--- src/rtl/mc_ctrl_pkg.sv ---
// Purpose: shared types and encodings for the multicycle control unit (states, opcodes, ALU/mux codes).
// Latency: n/a (declarations only).
// Backpressure: n/a.
package mc_ctrl_pkg;

    typedef enum logic [3:0] {
        ST_IDLE,
        ST_LOAD,
        ST_FETCH,
        ST_DECODE,
        ST_EX_ALU,
        ST_EX_SH,
        ST_MEM_ADDR,
        ST_MEM_RD,
        ST_MEM_WB,
        ST_MEM_WR,
        ST_WB,
        ST_BRANCH,
        ST_JUMP,
        ST_HALT
    } state_t;

    // Which execution path DECODE hands the instruction to.
    typedef enum logic [2:0] {
        CLS_SHIFT,
        CLS_ALU,
        CLS_LOAD,
        CLS_STORE,
        CLS_BRANCH,
        CLS_JUMP,
        CLS_HALT,
        CLS_ILLEGAL
    } op_class_t;

    localparam logic [3:0] OP_SHIFT = 4'h0;
    localparam logic [3:0] OP_ADD   = 4'h1;
    localparam logic [3:0] OP_SUB   = 4'h2;
    localparam logic [3:0] OP_NAND  = 4'h3;
    localparam logic [3:0] OP_OR    = 4'h4;
    localparam logic [3:0] OP_ADDI  = 4'h5;
    localparam logic [3:0] OP_ORI   = 4'h6;
    localparam logic [3:0] OP_LW    = 4'h7;
    localparam logic [3:0] OP_SW    = 4'h8;
    localparam logic [3:0] OP_BEQ   = 4'h9;
    localparam logic [3:0] OP_BNE   = 4'hA;
    localparam logic [3:0] OP_JMP   = 4'hB;
    localparam logic [3:0] OP_BR    = 4'hC;
    localparam logic [3:0] OP_HALT  = 4'hF;

    localparam logic [1:0] ALU_ADD  = 2'b00;
    localparam logic [1:0] ALU_SUB  = 2'b01;
    localparam logic [1:0] ALU_NAND = 2'b10;
    localparam logic [1:0] ALU_OR   = 2'b11;

    localparam logic [2:0] SRCB_TWO      = 3'b000;
    localparam logic [2:0] SRCB_REG      = 3'b001;
    localparam logic [2:0] SRCB_SEXT     = 3'b010;
    localparam logic [2:0] SRCB_ZEXT     = 3'b011;
    localparam logic [2:0] SRCB_SEXT_SH1 = 3'b100;
    localparam logic [2:0] SRCB_ZEXT12   = 3'b101;

    localparam logic [1:0] REGA_RTYPE = 2'b00;
    localparam logic [1:0] REGA_IMM   = 2'b01;
    localparam logic [1:0] REGA_MEM   = 2'b10;

    // Everything the FSM needs to know about the current opcode.
    typedef struct packed {
        op_class_t  cls;
        logic [1:0] reg_a;
        logic       reg_b;
        logic       reg_dst;
        logic [1:0] alu_op;
        logic [2:0] alu_src_b;
        logic       eqb;
        logic       read3;
        logic       illegal;
    } dec_t;

endpackage

--- src/rtl/mc_opcode_decode.sv ---
// Purpose: combinational opcode decode into execution class and per-opcode datapath fields.
// Latency: zero cycles (pure combinational).
// Backpressure: none; output follows opcode every cycle.
module mc_opcode_decode
    import mc_ctrl_pkg::*;
#(
    parameter logic [3:0] HALT_OP = 4'hF
) (
    input  logic [3:0] opcode,
    output dec_t       dec
);

    // Map the opcode onto its class and the operand/ALU fields used by later states.
    always_comb begin
        dec           = '0;
        dec.cls       = CLS_ILLEGAL;
        dec.reg_a     = REGA_RTYPE;
        dec.alu_op    = ALU_ADD;
        dec.alu_src_b = SRCB_TWO;
        if (opcode == HALT_OP) begin
            dec.cls = CLS_HALT;
        end else begin
            case (opcode)
                OP_SHIFT: dec.cls = CLS_SHIFT;
                OP_ADD, OP_SUB, OP_NAND, OP_OR: begin
                    dec.cls       = CLS_ALU;
                    dec.alu_src_b = SRCB_REG;
                    // ADD..OR are consecutive so the ALU code is opcode-1.
                    dec.alu_op    = 2'(opcode - 4'd1);
                end
                OP_ADDI: begin
                    dec.cls       = CLS_ALU;
                    dec.reg_a     = REGA_IMM;
                    dec.alu_src_b = SRCB_SEXT;
                    dec.alu_op    = ALU_ADD;
                end
                OP_ORI: begin
                    dec.cls       = CLS_ALU;
                    dec.reg_a     = REGA_IMM;
                    dec.alu_src_b = SRCB_ZEXT;
                    dec.alu_op    = ALU_OR;
                end
                OP_LW: begin
                    dec.cls       = CLS_LOAD;
                    dec.reg_a     = REGA_MEM;
                    dec.reg_dst   = 1'b1;
                    dec.alu_src_b = SRCB_SEXT;
                end
                OP_SW: begin
                    dec.cls       = CLS_STORE;
                    dec.reg_a     = REGA_MEM;
                    dec.reg_b     = 1'b1;
                    dec.alu_src_b = SRCB_SEXT;
                end
                OP_BEQ, OP_BNE: begin
                    dec.cls       = CLS_BRANCH;
                    dec.read3     = 1'b1;
                    dec.eqb       = (opcode == OP_BNE);
                    dec.alu_src_b = SRCB_REG;
                    dec.alu_op    = ALU_SUB;
                end
                OP_JMP: begin
                    dec.cls       = CLS_JUMP;
                    dec.alu_src_b = SRCB_ZEXT12;
                end
                OP_BR: begin
                    dec.cls       = CLS_JUMP;
                    dec.alu_src_b = SRCB_SEXT_SH1;
                end
                default: dec.illegal = 1'b1;
            endcase
        end
    end

endmodule

--- src/rtl/mc_control_fsm.sv ---
// Purpose: Moore control FSM sequencing fetch/decode/execute/memory/writeback plus program-load mode and halt.
// Latency: 1 cycle per state; CPI 4 ALU/shift/SW, 5 LW, 3 branch/jump, 2 to reach HALT.
// Backpressure: none; LOAD writes only on prog_valid, IDLE waits for start/prog_en, HALT waits for rst.
module mc_control_fsm
    import mc_ctrl_pkg::*;
#(
    parameter logic [3:0] HALT_OP       = 4'hF,
    parameter bit         ILLEGAL_HALTS = 1'b1
) (
    input  logic       clk,
    input  logic       rst,
    input  logic       start,
    input  logic       prog_en,
    input  logic       prog_valid,
    input  logic [3:0] opcode,
    output logic       pc_wr,
    output logic       pc_src,
    output logic       eqb,
    output logic       instr_wr,
    output logic       pc_clr,
    output logic [1:0] regA,
    output logic       regB,
    output logic       reg_dst,
    output logic       read3,
    output logic       reg_wr,
    output logic       mem_to_reg,
    output logic       alu_srcA,
    output logic       output_cont,
    output logic [2:0] alu_srcB,
    output logic [1:0] alu_op,
    output logic       memr,
    output logic       memw,
    output logic       busy,
    output logic       halted,
    output logic       illegal
);

    state_t state;
    state_t state_nxt;
    dec_t   dec;
    logic   illegal_q;
    logic   in_instr;

    mc_opcode_decode #(
        .HALT_OP (HALT_OP)
    ) u_dec (
        .opcode (opcode),
        .dec    (dec)
    );

    // State register with synchronous reset to IDLE.
    always_ff @(posedge clk) begin
        if (rst) begin
            state <= ST_IDLE;
        end else begin
            state <= state_nxt;
        end
    end

    // Remember that HALT was entered through an illegal opcode rather than HALT_OP.
    always_ff @(posedge clk) begin
        if (rst) begin
            illegal_q <= 1'b0;
        end else if (ILLEGAL_HALTS && state == ST_DECODE && dec.cls == CLS_ILLEGAL) begin
            illegal_q <= 1'b1;
        end
    end

    // Operands stay selected from DECODE to the last state since the register file re-reads each clock.
    assign in_instr = (state != ST_IDLE) && (state != ST_LOAD) &&
                      (state != ST_FETCH) && (state != ST_HALT);

    // Next-state and Moore outputs; everything stays 0 while rst is high so nothing commits on the reset edge.
    always_comb begin
        state_nxt   = state;
        pc_wr       = 1'b0;
        pc_src      = 1'b0;
        eqb         = 1'b0;
        instr_wr    = 1'b0;
        pc_clr      = 1'b0;
        regA        = REGA_RTYPE;
        regB        = 1'b0;
        reg_dst     = 1'b0;
        read3       = 1'b0;
        reg_wr      = 1'b0;
        mem_to_reg  = 1'b0;
        alu_srcA    = 1'b0;
        output_cont = 1'b0;
        alu_srcB    = SRCB_TWO;
        alu_op      = ALU_ADD;
        memr        = 1'b0;
        memw        = 1'b0;
        busy        = 1'b0;
        halted      = 1'b0;
        illegal     = 1'b0;

        if (!rst) begin
            busy = (state != ST_IDLE) && (state != ST_HALT);
            if (in_instr) begin
                regA    = dec.reg_a;
                regB    = dec.reg_b;
                reg_dst = dec.reg_dst;
            end

            case (state)
                ST_IDLE: begin
                    if (prog_en) begin
                        state_nxt = ST_LOAD;
                        pc_clr    = 1'b1;
                    end else if (start) begin
                        state_nxt = ST_FETCH;
                        pc_clr    = 1'b1;
                    end
                end
                ST_LOAD: begin
                    // pc <= pc + 2 alongside the instruction-memory write.
                    instr_wr = prog_valid;
                    pc_wr    = prog_valid;
                    if (!prog_en) begin
                        state_nxt = ST_IDLE;
                    end
                end
                ST_FETCH: begin
                    pc_wr     = 1'b1;
                    state_nxt = ST_DECODE;
                end
                ST_DECODE: begin
                    read3 = dec.read3;
                    case (dec.cls)
                        CLS_SHIFT:             state_nxt = ST_EX_SH;
                        CLS_ALU:               state_nxt = ST_EX_ALU;
                        CLS_LOAD, CLS_STORE:   state_nxt = ST_MEM_ADDR;
                        CLS_BRANCH:            state_nxt = ST_BRANCH;
                        CLS_JUMP:              state_nxt = ST_JUMP;
                        CLS_HALT:              state_nxt = ST_HALT;
                        default:               state_nxt = ILLEGAL_HALTS ? ST_HALT : ST_FETCH;
                    endcase
                end
                ST_EX_ALU: begin
                    alu_srcA  = 1'b1;
                    alu_srcB  = dec.alu_src_b;
                    alu_op    = dec.alu_op;
                    state_nxt = ST_WB;
                end
                ST_EX_SH: begin
                    alu_srcA    = 1'b1;
                    output_cont = 1'b1;
                    state_nxt   = ST_WB;
                end
                ST_WB: begin
                    reg_wr    = 1'b1;
                    state_nxt = ST_FETCH;
                end
                ST_MEM_ADDR: begin
                    alu_srcA  = 1'b1;
                    alu_srcB  = SRCB_SEXT;
                    state_nxt = (dec.cls == CLS_STORE) ? ST_MEM_WR : ST_MEM_RD;
                end
                ST_MEM_RD: begin
                    memr      = 1'b1;
                    state_nxt = ST_MEM_WB;
                end
                ST_MEM_WB: begin
                    reg_wr     = 1'b1;
                    mem_to_reg = 1'b1;
                    state_nxt  = ST_FETCH;
                end
                ST_MEM_WR: begin
                    memw      = 1'b1;
                    state_nxt = ST_FETCH;
                end
                ST_BRANCH: begin
                    // Datapath commits pc <= C only when eqb ^ zf.
                    alu_srcA  = 1'b1;
                    alu_srcB  = SRCB_REG;
                    alu_op    = ALU_SUB;
                    pc_src    = 1'b1;
                    eqb       = dec.eqb;
                    state_nxt = ST_FETCH;
                end
                ST_JUMP: begin
                    // Offset is added to the pc already advanced by FETCH.
                    pc_wr     = 1'b1;
                    alu_srcB  = dec.alu_src_b;
                    state_nxt = ST_FETCH;
                end
                ST_HALT: begin
                    halted  = 1'b1;
                    illegal = illegal_q;
                end
                default: state_nxt = ST_IDLE;
            endcase
        end
    end

endmodule

--- config.mk ---
export PLATFORM = asap7
export DESIGN_NAME = mc_control_fsm
export DESIGN_NICKNAME = d
export VERILOG_FILES = /design/src/rtl/mc_ctrl_pkg.sv /design/src/rtl/mc_opcode_decode.sv /design/src/rtl/mc_control_fsm.sv
export SDC_FILE = /design/constraint.sdc
export NUM_CORES = 1
export LEC_CHECK = 0
export ABC_CLOCK_PERIOD_IN_PS = 310
export BUFFER_PORTS_ARGS = -buffer_cell BUFx2_ASAP7_75t_R
export CAP_MARGIN = 20
export CORE_AREA = 3 3 7.8 10.3
export CORNER = BC
export CTS_BUF_LIST = BUFx4_ASAP7_75t_R BUFx8_ASAP7_75t_R BUFx16f_ASAP7_75t_R
export DETAILED_ROUTE_END_ITERATION = 7
export DIE_AREA = 0 0 10.8 13.3
export PLACE_DENSITY = 0.62
export SLEW_MARGIN = 40
export SYNTH_ARGS = -nofsm -noshare
export SYNTH_HDL_FRONTEND = slang
export SYNTH_SLANG_ARGS = --single-unit
--- constraint.sdc ---
# times in ps, capacitances in fF
create_clock -name clk -period 310 [get_ports clk]
set_input_delay 62 -clock clk [delete_from_list [all_inputs] [get_ports clk]]
set_output_delay 62 -clock clk [all_outputs]
set_load 0.5 [all_outputs]
; Word level (Yosys, flattened, before mapping)
; Index checks and enable logic that the tools add are counted.
[totals]
regBits = 5
latchBits = 0
ram_bits = 0
mem_bits_ro = 0
input_bits = 9
output_inout_bits = 24
wordCells = 124
memories = 0
[op_classes]
addsub = 1
mul = 0
div = 0
n_lt_le_gt_ge = 0
n_eq_ne = 37
n_shift = 0
mux = 57
bitwise_logic = 1
reduce_logical = 26
[op_table]
columns = operator, count
row1 = $eq A4 B4 Y1 const B, 12
row2 = $mux W1, 37
row3 = $pmux W4 S9, 1
row4 = $eq A4 B3 Y1 const B, 8
row5 = $pmux W4 S5, 1
row6 = $pmux W3 S6, 1
row7 = $reduce_or A2 Y1, 9
row8 = $eq A4 B2 Y1 const B, 4
row9 = $mux W4, 4
row10 = $pmux W3 S5, 1
row11 = $reduce_or A13 Y1, 1
row12 = $mux W12, 1
row13 = $reduce_or A6 Y1, 2
row14 = $eq A3 B3 Y1 const B, 3
row15 = $pmux W3 S3, 1
row16 = $eq A4 B1 Y1 const B, 2
row17 = $logic_not A4 Y1, 2
row18 = $mux W2, 4
row19 = $pmux W2 S2, 2
row20 = $reduce_or A4 Y1, 2
row21 = $eq A3 B2 Y1 const B, 2
row22 = $mux W3, 2
row23 = $pmux W2 S3, 1
row24 = $logic_and A1 B1 Y1, 5
row25 = 14 further kinds, 14

; Depth between registers and ports, before layout
; Gate-level depths: netlist (run 1).
[logic_depth]
depth_word = 8
depth_mapped = 6
mapped_depth_nobuf = 5

; Modules after synthesis
; From an unflattened synthesis (run 1), not the netlist that was laid out.
[hier_totals]
hier_cells = 138
area_unflattened_um2 = 14.084
[by_module_without_submodules]
columns = mod, instances, cells_per_inst, area_per_inst_um2, seq_area_each_um2
row1 = mc_control_fsm, 1, 98, 10.060, 1.458
row2 = mc_opcode_decode, 1, 40, 4.024, 0.000

; Least setup slack after synthesis (run 1)
; Ideal clock, no wire load.
[synth_path]
path_type = in2out
startpoint = input rst
endpoint = output eqb
arrival_ps = 156.9
required_ps = 248.0
setup_slack_ps = 91.1
path_stages = 6
path_buffers = 2
path_cell_list = BUFx3 NOR2x1 AND2x2 AND3x1 BUFx3 AND3x1
[synth_between]
elab_chain_len = 1
[synth_lines]
columns = element, line_no
row1 = start: declaration, mc_control_fsm.sv:11  ; input logic rst,
row2 = $mux W1, mc_control_fsm.sv:97  ; if (!rst) begin
row3 = end: declaration, mc_control_fsm.sv:18  ; output logic eqb,
; No other way between the ends.

; Worst setup path after layout (run 1)
[layout_path]
startpoint = register state[0]
endpoint = output reg_dst
[layout_between]
elab_chain_len = 6
elab_cells_between_ends = 9
classes_between = eq/ne: 3 / mux: 2 / reduce/logical: 4
[layout_lines]
columns = element, line_no
row1 = start: declaration, mc_control_fsm.sv:38  ; state_t state;
row2 = start signal: assignment, mc_control_fsm.sv:56  ; state <= state_nxt;
row3 = $ne A4 B1 Y1 or $reduce_bool A4 Y1 (tied branches), mc_control_fsm.sv:70  ; assign in_instr = (state != ST_IDLE) && (state != ST_LOAD) &&
row4 = $logic_and A1 B1 Y1 (2 in a row), mc_control_fsm.sv:70
row5 = $logic_and A1 B1 Y1 (*), mc_control_fsm.sv:71  ; (state != ST_FETCH) && (state != ST_HALT);
row6 = $mux W1 (*), mc_control_fsm.sv:99  ; if (in_instr) begin
row7 = $mux W1 (*), mc_control_fsm.sv:97
row8 = end: declaration, mc_control_fsm.sv:23  ; output logic reg_dst,
; Every way passes the cells marked *; elsewhere a longest branch is shown, timed or not.

==> results.txt, run 1 <==
Die extent in y -> 13.3 um
Drt pass-1 iters -> 3
Reg-to-Reg End -> state[3]
Die W -> 10.8 um
Starting Density -> 0.389
CTS tree -> built
RSZ-0062 raised after global routing -> false
Worst Tran Pin Value -> 82.6 ps
Drt total wl -> 391 um
Post-layout power -> 0.292 mW
Number of DRC markers in iteration 0 -> 50
Crit start category -> register
Area grow syn2layout -> 25.3%
Area of the multi-input gates -> 9.83 um^2
Total CTS buffers -> 3
Cells after Synth -> 125
Mapped Nets -> 134
Post-CTS setup buffers -> 0
Post-Syn Area -> 13.0 um^2
Register area -> 1.46 um^2
Run status -> complete, no violations
Critical Path Sink Type -> primary output
Pin count of the biggest net entering global routing -> 20
Place WS -> 58.5 ps
Global-route wire length before repair -> 594 um
Mean cell area of the mapped netlist -> 0.104 um^2
Hold-critical path endpoint -> state[1]
R2r startpoint -> state[0]
Clock slew at reported path FFs -> 8 ps
Most common cell after layout, fill and taps aside -> BUFx2
Avg WL per Cell -> 1.93 um
Hold buffers post-CTS -> 0
Final hold violations -> 0
Final TNS setup -> 0 ps
Part of the Yosys area used for sequential elements -> 0.112
WHS Path Cells -> 2
Most frequent cells in the layout -> BUFx2 (32), AO21x1 (12), AND2x2 (11)
Fraction of layout cells with a size suffix above 1 -> 0.470
Fillcell total -> 231
Layout Skew -> 0.507 ps
Die ar. -> 144 um^2
Crit path DAT -> 229 ps
Final GP Congestion -> 0.487
R2R Setup Slk -> 113 ps
GR Util All Layers -> 0.0320
CP Data Required Time -> 248 ps
CTS HTree Levels -> 1
CP Max Fanout -> 14
LEAKAGE -> 10.5 nW
Hold Crit Start -> rst
Final worst slack -> 19.4 ps
Core area -> 33.4 um^2
Count of cell types in the netlist -> 31
Fin. max-slew vios -> 0
Setup CP Type -> register to primary output
Synth Register Bits -> 5
Tmin final -> 291 ps
Pwr/cell area -> 18,000 mW/mm^2
Sink Count -> 5
Number of global-route vias before repair -> 1,170
Vias per cell -> 6.23
Tightest Hold Check Type -> primary input to register
Max-cap violations -> 0
Site Rows -> 26
Longest Clk Path Bufs -> 2
Period utilisation layout -> 0.938
Quantity of gates resized following cts -> 0
Worst skew pair latency -> 33 ps
Hpwl dp -> 320 um
Endpoints failing setup -> 0
Root Buffer -> BUFx4
Antenna diodes -> 0
Ys Warns -> 1
I/O pin count -> 33
I/O Buffers -> 32
Final core utilization -> 0.488
Overflow left after global routing -> 0
R2R cell count -> 5
DP Area -> 15.9 um^2
Max Freq -> 3.44 GHz
Drt drc -> 0
Slew margin rel. -> 0.742
Worst vdd ir -> 0.00684 V
Design area -> 16.3 um^2
Vias -> 1,265
Final net count -> 161
Remaining antenna violation count after routing -> 0
[power breakdown]
part | total (mW) | switching (mW) | internal (mW)
combinational | 0.185 | 0.0973 | 0.0872
clock | 0.0407 | 0.0102 | 0.0305
sequential | 0.0673 | 0.0268 | 0.0405
[state kept, by name, summed over array words and instances (netlist names)]
| signal | cells |
|---|---|
| illegal_q | 1 |
| state | 4 |
[cells in the mapped netlist]
cell type   n  area share
AND2x4      2       0.022
AOI211x1    1       0.013
INVx4       1      0.0067
BUFx2       5       0.028
BUFx6f      3       0.034
AOI22x1     1       0.011
OR4x1       2       0.016
OAI21x1     3       0.027
NOR3x1      1       0.012
NAND2x1     9       0.061
INVx2       2      0.0090
AOI21x1     2       0.018
AO32x1      3       0.027
INVx1      10       0.034
AND2x2     11       0.074
AND4x1      8       0.063
NOR2x1      3       0.020
OAI22x1     1       0.011
AO21x1     12       0.081
XOR2x2      1       0.012
OA211x2     4       0.036
NOR3x2      1       0.022
AO33x2      1       0.011
OA21x2      6       0.047
OR3x1       6       0.040
AND3x1      9       0.061
AND5x1      2       0.018
DFFHQNx1    5        0.11
OR2x2       5       0.034
OR5x1       2       0.018
BUFx3       3       0.020
[critical path: stages, from the launching register on]
cell	delay [ps]
DFFHQNx1	68
NOR2x1	24
AND2x2	23
OAI21x1	8
OA211x2	24
AND5x1	31
BUFx2	14
[through the flow]
step / instances / hold WS, ps
floorplan: 125 / 43.7
global placement: 199 / 45.5
detailed placement: 199 / 45.1
CTS: 203 / 46.0
global route: 203 / 46.8
finish: 203 / 45.9
[per-layer routing]
metal / vias to the layer above / wire [um] / global-route usage
M1: 500 / - / -
M2: 670 / 120 / 0.0569
M3: 81 / 188 / 0.0622
M4: 14 / 57 / 0.0238
M5: 0 / 24 / 0.0140
M6: 0 / 0 / 0
M7: - / 0 / 0
[final cells by class]
type,count,share of cell area
Multi-Input combinational cell,96,0.604
Timing Repair Buffer,33,0.149
Tap cell,52,0.0932
Sequential cell,5,0.0896
Inverter,13,0.0394
Clock buffer,4,0.0251
[kinds of logic after synthesis]
family	count (synthesis)	share of synthesized area
buffers and inverters	24	0.131
XOR/XNOR	1	0.0123
flip-flops	5	0.112
AO/OA/AOI/OAI	34	0.283
AND/OR/NAND/NOR	61	0.461
[how the worst max path moves through the flow]
stage	startpoint	endpoint	slack (ps)	cells past startpoint
after floorplan	rst	eqb	91	6
after global placement	state[0]	reg_dst	61	6
after detailed placement	state[0]	reg_dst	59	6
after CTS	state[0]	reg_dst	21	6
after global routing	state[0]	reg_dst	14	6
final	state[0]	reg_dst	19	6
Power figures use the tool's default switching activity.
==> run 2: changes to the inputs <==
CORE_AREA = 1 1 6 6.2   (was 3 3 7.8 10.3)
DIE_AREA = 0 0 7 7.2   (was 0 0 10.8 13.3)
PLACE_DENSITY = 0.81   (was 0.62)
==> results.txt, run 2 (synthesis gave the netlist of run 1 again) <==
Run status -> complete, no violations
Antenna diodes -> 0 (unchanged)
CP Data Required Time -> 248 ps (about the same)
Vias -> 1,258 (-0.55%)
Setup CP Type -> register to primary output
DP Cell Count -> 183 (-8.0%)
R2R Setup Slk -> 118 ps (+5 ps)
Slowest CP cell -> DFFHQNx1
Part of the power in combinational logic -> 0.615 (-0.016)
Vias per cell -> 6.73 (+8.0%)
Sw Share -> 0.459 (-0.000686)
Drt total wl -> 315 um (-19%)
Drt pass-1 iters -> 3 (unchanged)
Worst skew pair latency -> 34 ps (about the same)
Place WS -> 60.3 ps (+1.80 ps)
Max-cap violations -> 0 (unchanged)
Finished Layout Cells -> 187 (-7.9%)
Most frequent cells in the layout -> BUFx2 (32), AO21x1 (12), AND2x2 (11)
Hpwl dp -> 244 um (-24%)
Sequential power share -> 0.243 (+0.013)
Post-CTS setup buffers -> 0 (unchanged)
CTS tree -> built
Clock slew at reported path FFs -> 9 ps (about the same)
Largest regs -> state: 4 flops, illegal_q: 1 flops
Reg-to-Reg End -> state[3]
Layout Skew -> 1.21 ps (+0.700 ps)
Die W -> 7 um (-35%)
WHS Path Cells -> 2 (unchanged)
Fraction of layout cells with a size suffix above 1 -> 0.470 (unchanged)
R2r startpoint -> state[0]
Final Hold Slack -> 44.6 ps (-1.30 ps)
Global-route wire length before repair -> 523 um (-12%)
CP Max Fanout -> 14 (unchanged)
GR Util All Layers -> 0.0765 (+0.0445)
Crit path DAT -> 227 ps (-2 ps)
Post-layout power -> 0.292 mW (-0.14%)
Sink Count -> 5 (unchanged)
Clock network fraction of total power -> 0.142 (+0.003)
Max Freq -> 3.46 GHz (+0.64%)
Tmin final -> 289 ps (-1.86 ps)
Internal power -> 0.158 mW (about the same)
Drt drc -> 0 (unchanged)
Avg WL per Cell -> 1.68 um (-13%)
Final net count -> 161 (unchanged)
Most common cell after layout, fill and taps aside -> BUFx2
Root Buffer -> BUFx4
Tightest Hold Check Type -> primary input to register
Critical Path Sink Type -> primary output
Longest Clk Path Bufs -> 2 (unchanged)
Max FFs per register -> 4 (unchanged)
Quantity of gates resized following cts -> 0 (unchanged)
CP cell instances -> NOR2x1 > AND2x2 > OAI21x1 > OA211x2 > AND5x1 > BUFx2
Die ar. -> 50.4 um^2 (-65%)
Number of DRC markers in iteration 0 -> 42 (-16%)
Final GP Congestion -> 0.492 (+1.2%)
Number of global-route vias before repair -> 1,190 (+1.7%)
R2R cell count -> 5 (unchanged)
Slew margin rel. -> 0.745 (+0.00285)
Fillcell total -> 138 (-40%)
Final hold violations -> 0 (unchanged)
Worst vdd ir -> 0.00867 V (+27%)
Worst Tran Pin Value -> 81.7 ps (-0.913 ps)
Site Rows -> 18 (-31%)
Remaining antenna violation count after routing -> 0 (unchanged)
I/O pin count -> 33 (unchanged)
Overflow left after global routing -> 0 (unchanged)
Core area -> 24.1 um^2 (-28%)
Final worst slack -> 21.2 ps (+1.86 ps)
DP Area -> 15.4 um^2 (-2.9%)
Die extent in y -> 7.20 um (-46%)
Final core utilization -> 0.655 (+0.167)
Sw Pwr -> 0.134 mW (-0.29%)
Final TNS setup -> 0 ps (unchanged)
CTS HTree Levels -> 1 (unchanged)
Hold Crit Start -> rst
Register with the most flip-flops -> state
Pin count of the biggest net entering global routing -> 15 (-25%)
Crit start category -> register
Period utilisation layout -> 0.932 (-0.00600)
Total CTS buffers -> 3 (unchanged)
I/O Buffers -> 32 (unchanged)
LEAKAGE -> 10.5 nW (unchanged)
RSZ-0062 raised after global routing -> false
Area grow syn2layout -> 21.7%
Design area -> 15.8 um^2 (-2.9%)
Starting Density -> 0.538 (+0.149)
Endpoints failing setup -> 0 (unchanged)
Hold-critical path endpoint -> state[1]
Pwr/cell area -> 18,500 mW/mm^2 (+2.8%)
Hold buffers post-CTS -> 0 (unchanged)
CP max stage delay -> 70 ps (+2 ps)
Fin. max-slew vios -> 0 (unchanged)
[run 2: cell counts in the layout (fill, tap and decap cells not counted)]
Identical to the previous run, type by type.
[run 2: cell type report]
type,count,area [um^2],area share
multi-input combinational,96,9.83,0.622
timing repair buffer,33,2.42,0.153
sequential,5,1.46,0.0923
tap,36,1.05,0.0664
inverter,13,0.642,0.0406
clock buffer,4,0.408,0.0258
[run 2: critical path: cells and delay by family (launching register included)]
| kind | cells | cell delay [ps] |
|---|---|---|
| AO/OA/AOI/OAI | 2 | 33 |
| buffers and inverters | 1 | 14 |
| flip-flops | 1 | 70 |
| AND/OR/NAND/NOR | 3 | 75 |
[run 2: per-layer routing]
metal  track usage  wire, um  vias to the layer above
M7               0         0                        -
M6               0         0                        0
M5          0.0258        13                        0
M4          0.0246        38                       15
M3           0.157       152                       90
M2           0.164       110                      653
M1               -         -                      500
[run 2: worst max path at each step]
stage	cells after the start	from	slack (ps)	endpoint
after detailed placement	6	state[3]	60	reg_dst
after global routing	6	state[3]	15	reg_dst
after floorplan	6	rst	91	eqb
after CTS	6	state[3]	24	reg_dst
final	6	state[3]	21	reg_dst
after global placement	6	state[3]	63	reg_dst
[run 2: power by group through the flow]
stage | clock (mW) | sequential, mW | combinational (mW)
2_1_floorplan | 0 | 0.0498 | 0.178
3_3_place_gp | 0 | 0.0705 | 0.177
3_5_place_dp | 0 | 0.0714 | 0.177
4_1_cts | 0.0415 | 0.0706 | 0.178
5_1_grt | 0.0430 | 0.0722 | 0.186
6_report | 0.0415 | 0.0710 | 0.179
==> run 3: changes to the inputs <==
PLACE_DENSITY = default   (was 0.81)
PLACE_DENSITY_LB_ADDON = 0.05   (was default)
==> results.txt, run 3 (synthesis gave the netlist of run 1 again) <==
Run status -> complete, no violations
Drt drc -> 0 (unchanged)
Max-cap violations -> 0 (unchanged)
Hold Crit Start -> rst
Remaining antenna violation count after routing -> 0 (unchanged)
Final Hold Slack -> 45.2 ps (+0.601 ps)
Crit path DAT -> 228 ps (about the same)
Drt pass-1 iters -> 2 (-1)
Hpwl dp -> 238 um (-2.4%)
Crit start category -> register
Total CTS buffers -> 3 (unchanged)
CP Max Fanout -> 14 (unchanged)
Area grow syn2layout -> 21.7% (unchanged)
M3 wire length -> 138 um (-9.2%)
Fin. max-slew vios -> 0 (unchanged)
Most frequent cells in the layout -> BUFx2 (32), AO21x1 (12), AND2x2 (11)
DP Area -> 15.4 um^2 (unchanged)
Starting Density -> 0.538 (unchanged)
Number of DRC markers in iteration 0 -> 90 (+110%)
Site Rows -> 18 (unchanged)
Overflow left after global routing -> 0 (unchanged)
Drt total wl -> 303 um (-3.8%)
Final net count -> 161 (unchanged)
Worst vdd ir -> 0.00646 V (-25%)
Clock slew at reported path FFs -> 8 ps (about the same)
Sink Count -> 5 (unchanged)
Vias -> 1,269 (+0.87%)
Post-CTS setup buffers -> 0 (unchanged)
R2R cell count -> 5 (unchanged)
Hold buffers post-CTS -> 0 (unchanged)
DP Cell Count -> 183 (unchanged)
Worst skew pair latency -> 33 ps (about the same)
Reg-to-Reg End -> state[2]
Die extent in y -> 7.20 um (unchanged)
WHS Path Cells -> 2 (unchanged)
Longest Clk Path Bufs -> 2 (unchanged)
Largest regs -> state: 4 flops, illegal_q: 1 flops
Fraction of layout cells with a size suffix above 1 -> 0.470 (unchanged)
CTS HTree Levels -> 1 (unchanged)
Final core utilization -> 0.655 (unchanged)
Period utilisation layout -> 0.935 (+0.00393)
Vias per cell -> 6.79 (+0.87%)
Critical Path Sink Type -> primary output
CTS tree -> built
I/O Buffers -> 32 (unchanged)
Finished Layout Cells -> 187 (unchanged)
I/O pin count -> 33 (unchanged)
Most common cell after layout, fill and taps aside -> BUFx2
R2r startpoint -> state[0]
Fillcell total -> 167 (+21%)
Final TNS setup -> 0 ps (unchanged)
Final worst slack -> 20.0 ps (-1.22 ps)
Layout Skew -> 0.624 ps (-0.583 ps)
Hold-critical path endpoint -> state[1]
Post-layout power -> 0.291 mW (-0.37%)
RSZ-0062 raised after global routing -> false
Die ar. -> 50.4 um^2 (unchanged)
LEAKAGE -> 10.5 nW (unchanged)
Max FFs per register -> 4 (unchanged)
Setup CP Type -> register to primary output
Design area -> 15.8 um^2 (unchanged)
Avg WL per Cell -> 1.62 um (-3.8%)
R2R Setup Slk -> 117 ps (about the same)
Root Buffer -> BUFx4
Pin count of the biggest net entering global routing -> 15 (unchanged)
Antenna diodes -> 0 (unchanged)
Endpoints failing setup -> 0 (unchanged)
Global-route wire length before repair -> 498 um (-4.8%)
Place WS -> 59.1 ps (-1.21 ps)
Worst Tran Pin Value -> 82.4 ps (+0.756 ps)
GR Util All Layers -> 0.0726 (-0.00392)
Quantity of gates resized following cts -> 0 (unchanged)
Tightest Hold Check Type -> primary input to register
Slew margin rel. -> 0.742 (-0.00236)
Final hold violations -> 0 (unchanged)
Core area -> 24.1 um^2 (unchanged)
Number of global-route vias before repair -> 1,144 (-3.9%)
Register with the most flip-flops -> state
Final GP Congestion -> 0.498 (+1.2%)
Pwr/cell area -> 18,400 mW/mm^2 (-0.37%)
Tmin final -> 290 ps (+1.22 ps)
Max Freq -> 3.45 GHz (-0.42%)
M2 Wirelength -> 132 um (+20%)
WL M4 -> 21 um (-45%)
Die W -> 7 um (unchanged)
CP Data Required Time -> 248 ps (about the same)
## run 3: cell counts in the layout (fill, tap and decap cells not counted)
No cell type changed its count.
## run 3: final cells by class
cell class	count	area (um^2)	share of cell area
multi-input cells	96	9.83	0.622
repair buffers	33	2.42	0.153
flip-flops and latches	5	1.46	0.0923
well taps	36	1.05	0.0664
inverters	13	0.642	0.0406
clock buffers	4	0.408	0.0258
## run 3: how the worst max path moves through the flow
stage | slack (ps) | endpoint | start | cells past startpoint
after floorplan | 91 | eqb | rst | 6
after global placement | 62 | reg_dst | state[0] | 6
after detailed placement | 59 | reg_dst | state[0] | 6
after CTS | 23 | reg_dst | state[0] | 6
after global routing | 16 | reg_dst | state[0] | 6
final | 20 | reg_dst | state[0] | 6
## run 3: report_power, final
part           internal (mW)  switching, mW  leakage [nW]
sequential            0.0405         0.0324         0.811
combinational         0.0874         0.0900          9.37
clock                 0.0305         0.0103         0.304
## run 3: routing by layer
metal  vias up  share of wire  track usage
M1         500              -            -
M2         683           0.44        0.182
M3          74           0.46        0.139
M4          12          0.069       0.0107
M5           0          0.033       0.0198
M6           0              0            0
M7           -              0            0
## run 3: critical path, stage by stage, from the launching register on
cell and delay [ps]:
DFFHQNx1 68, NOR2x1 24, AND2x2 22, OAI21x1 8, OA211x2 25, AND5x1 31
BUFx2 14
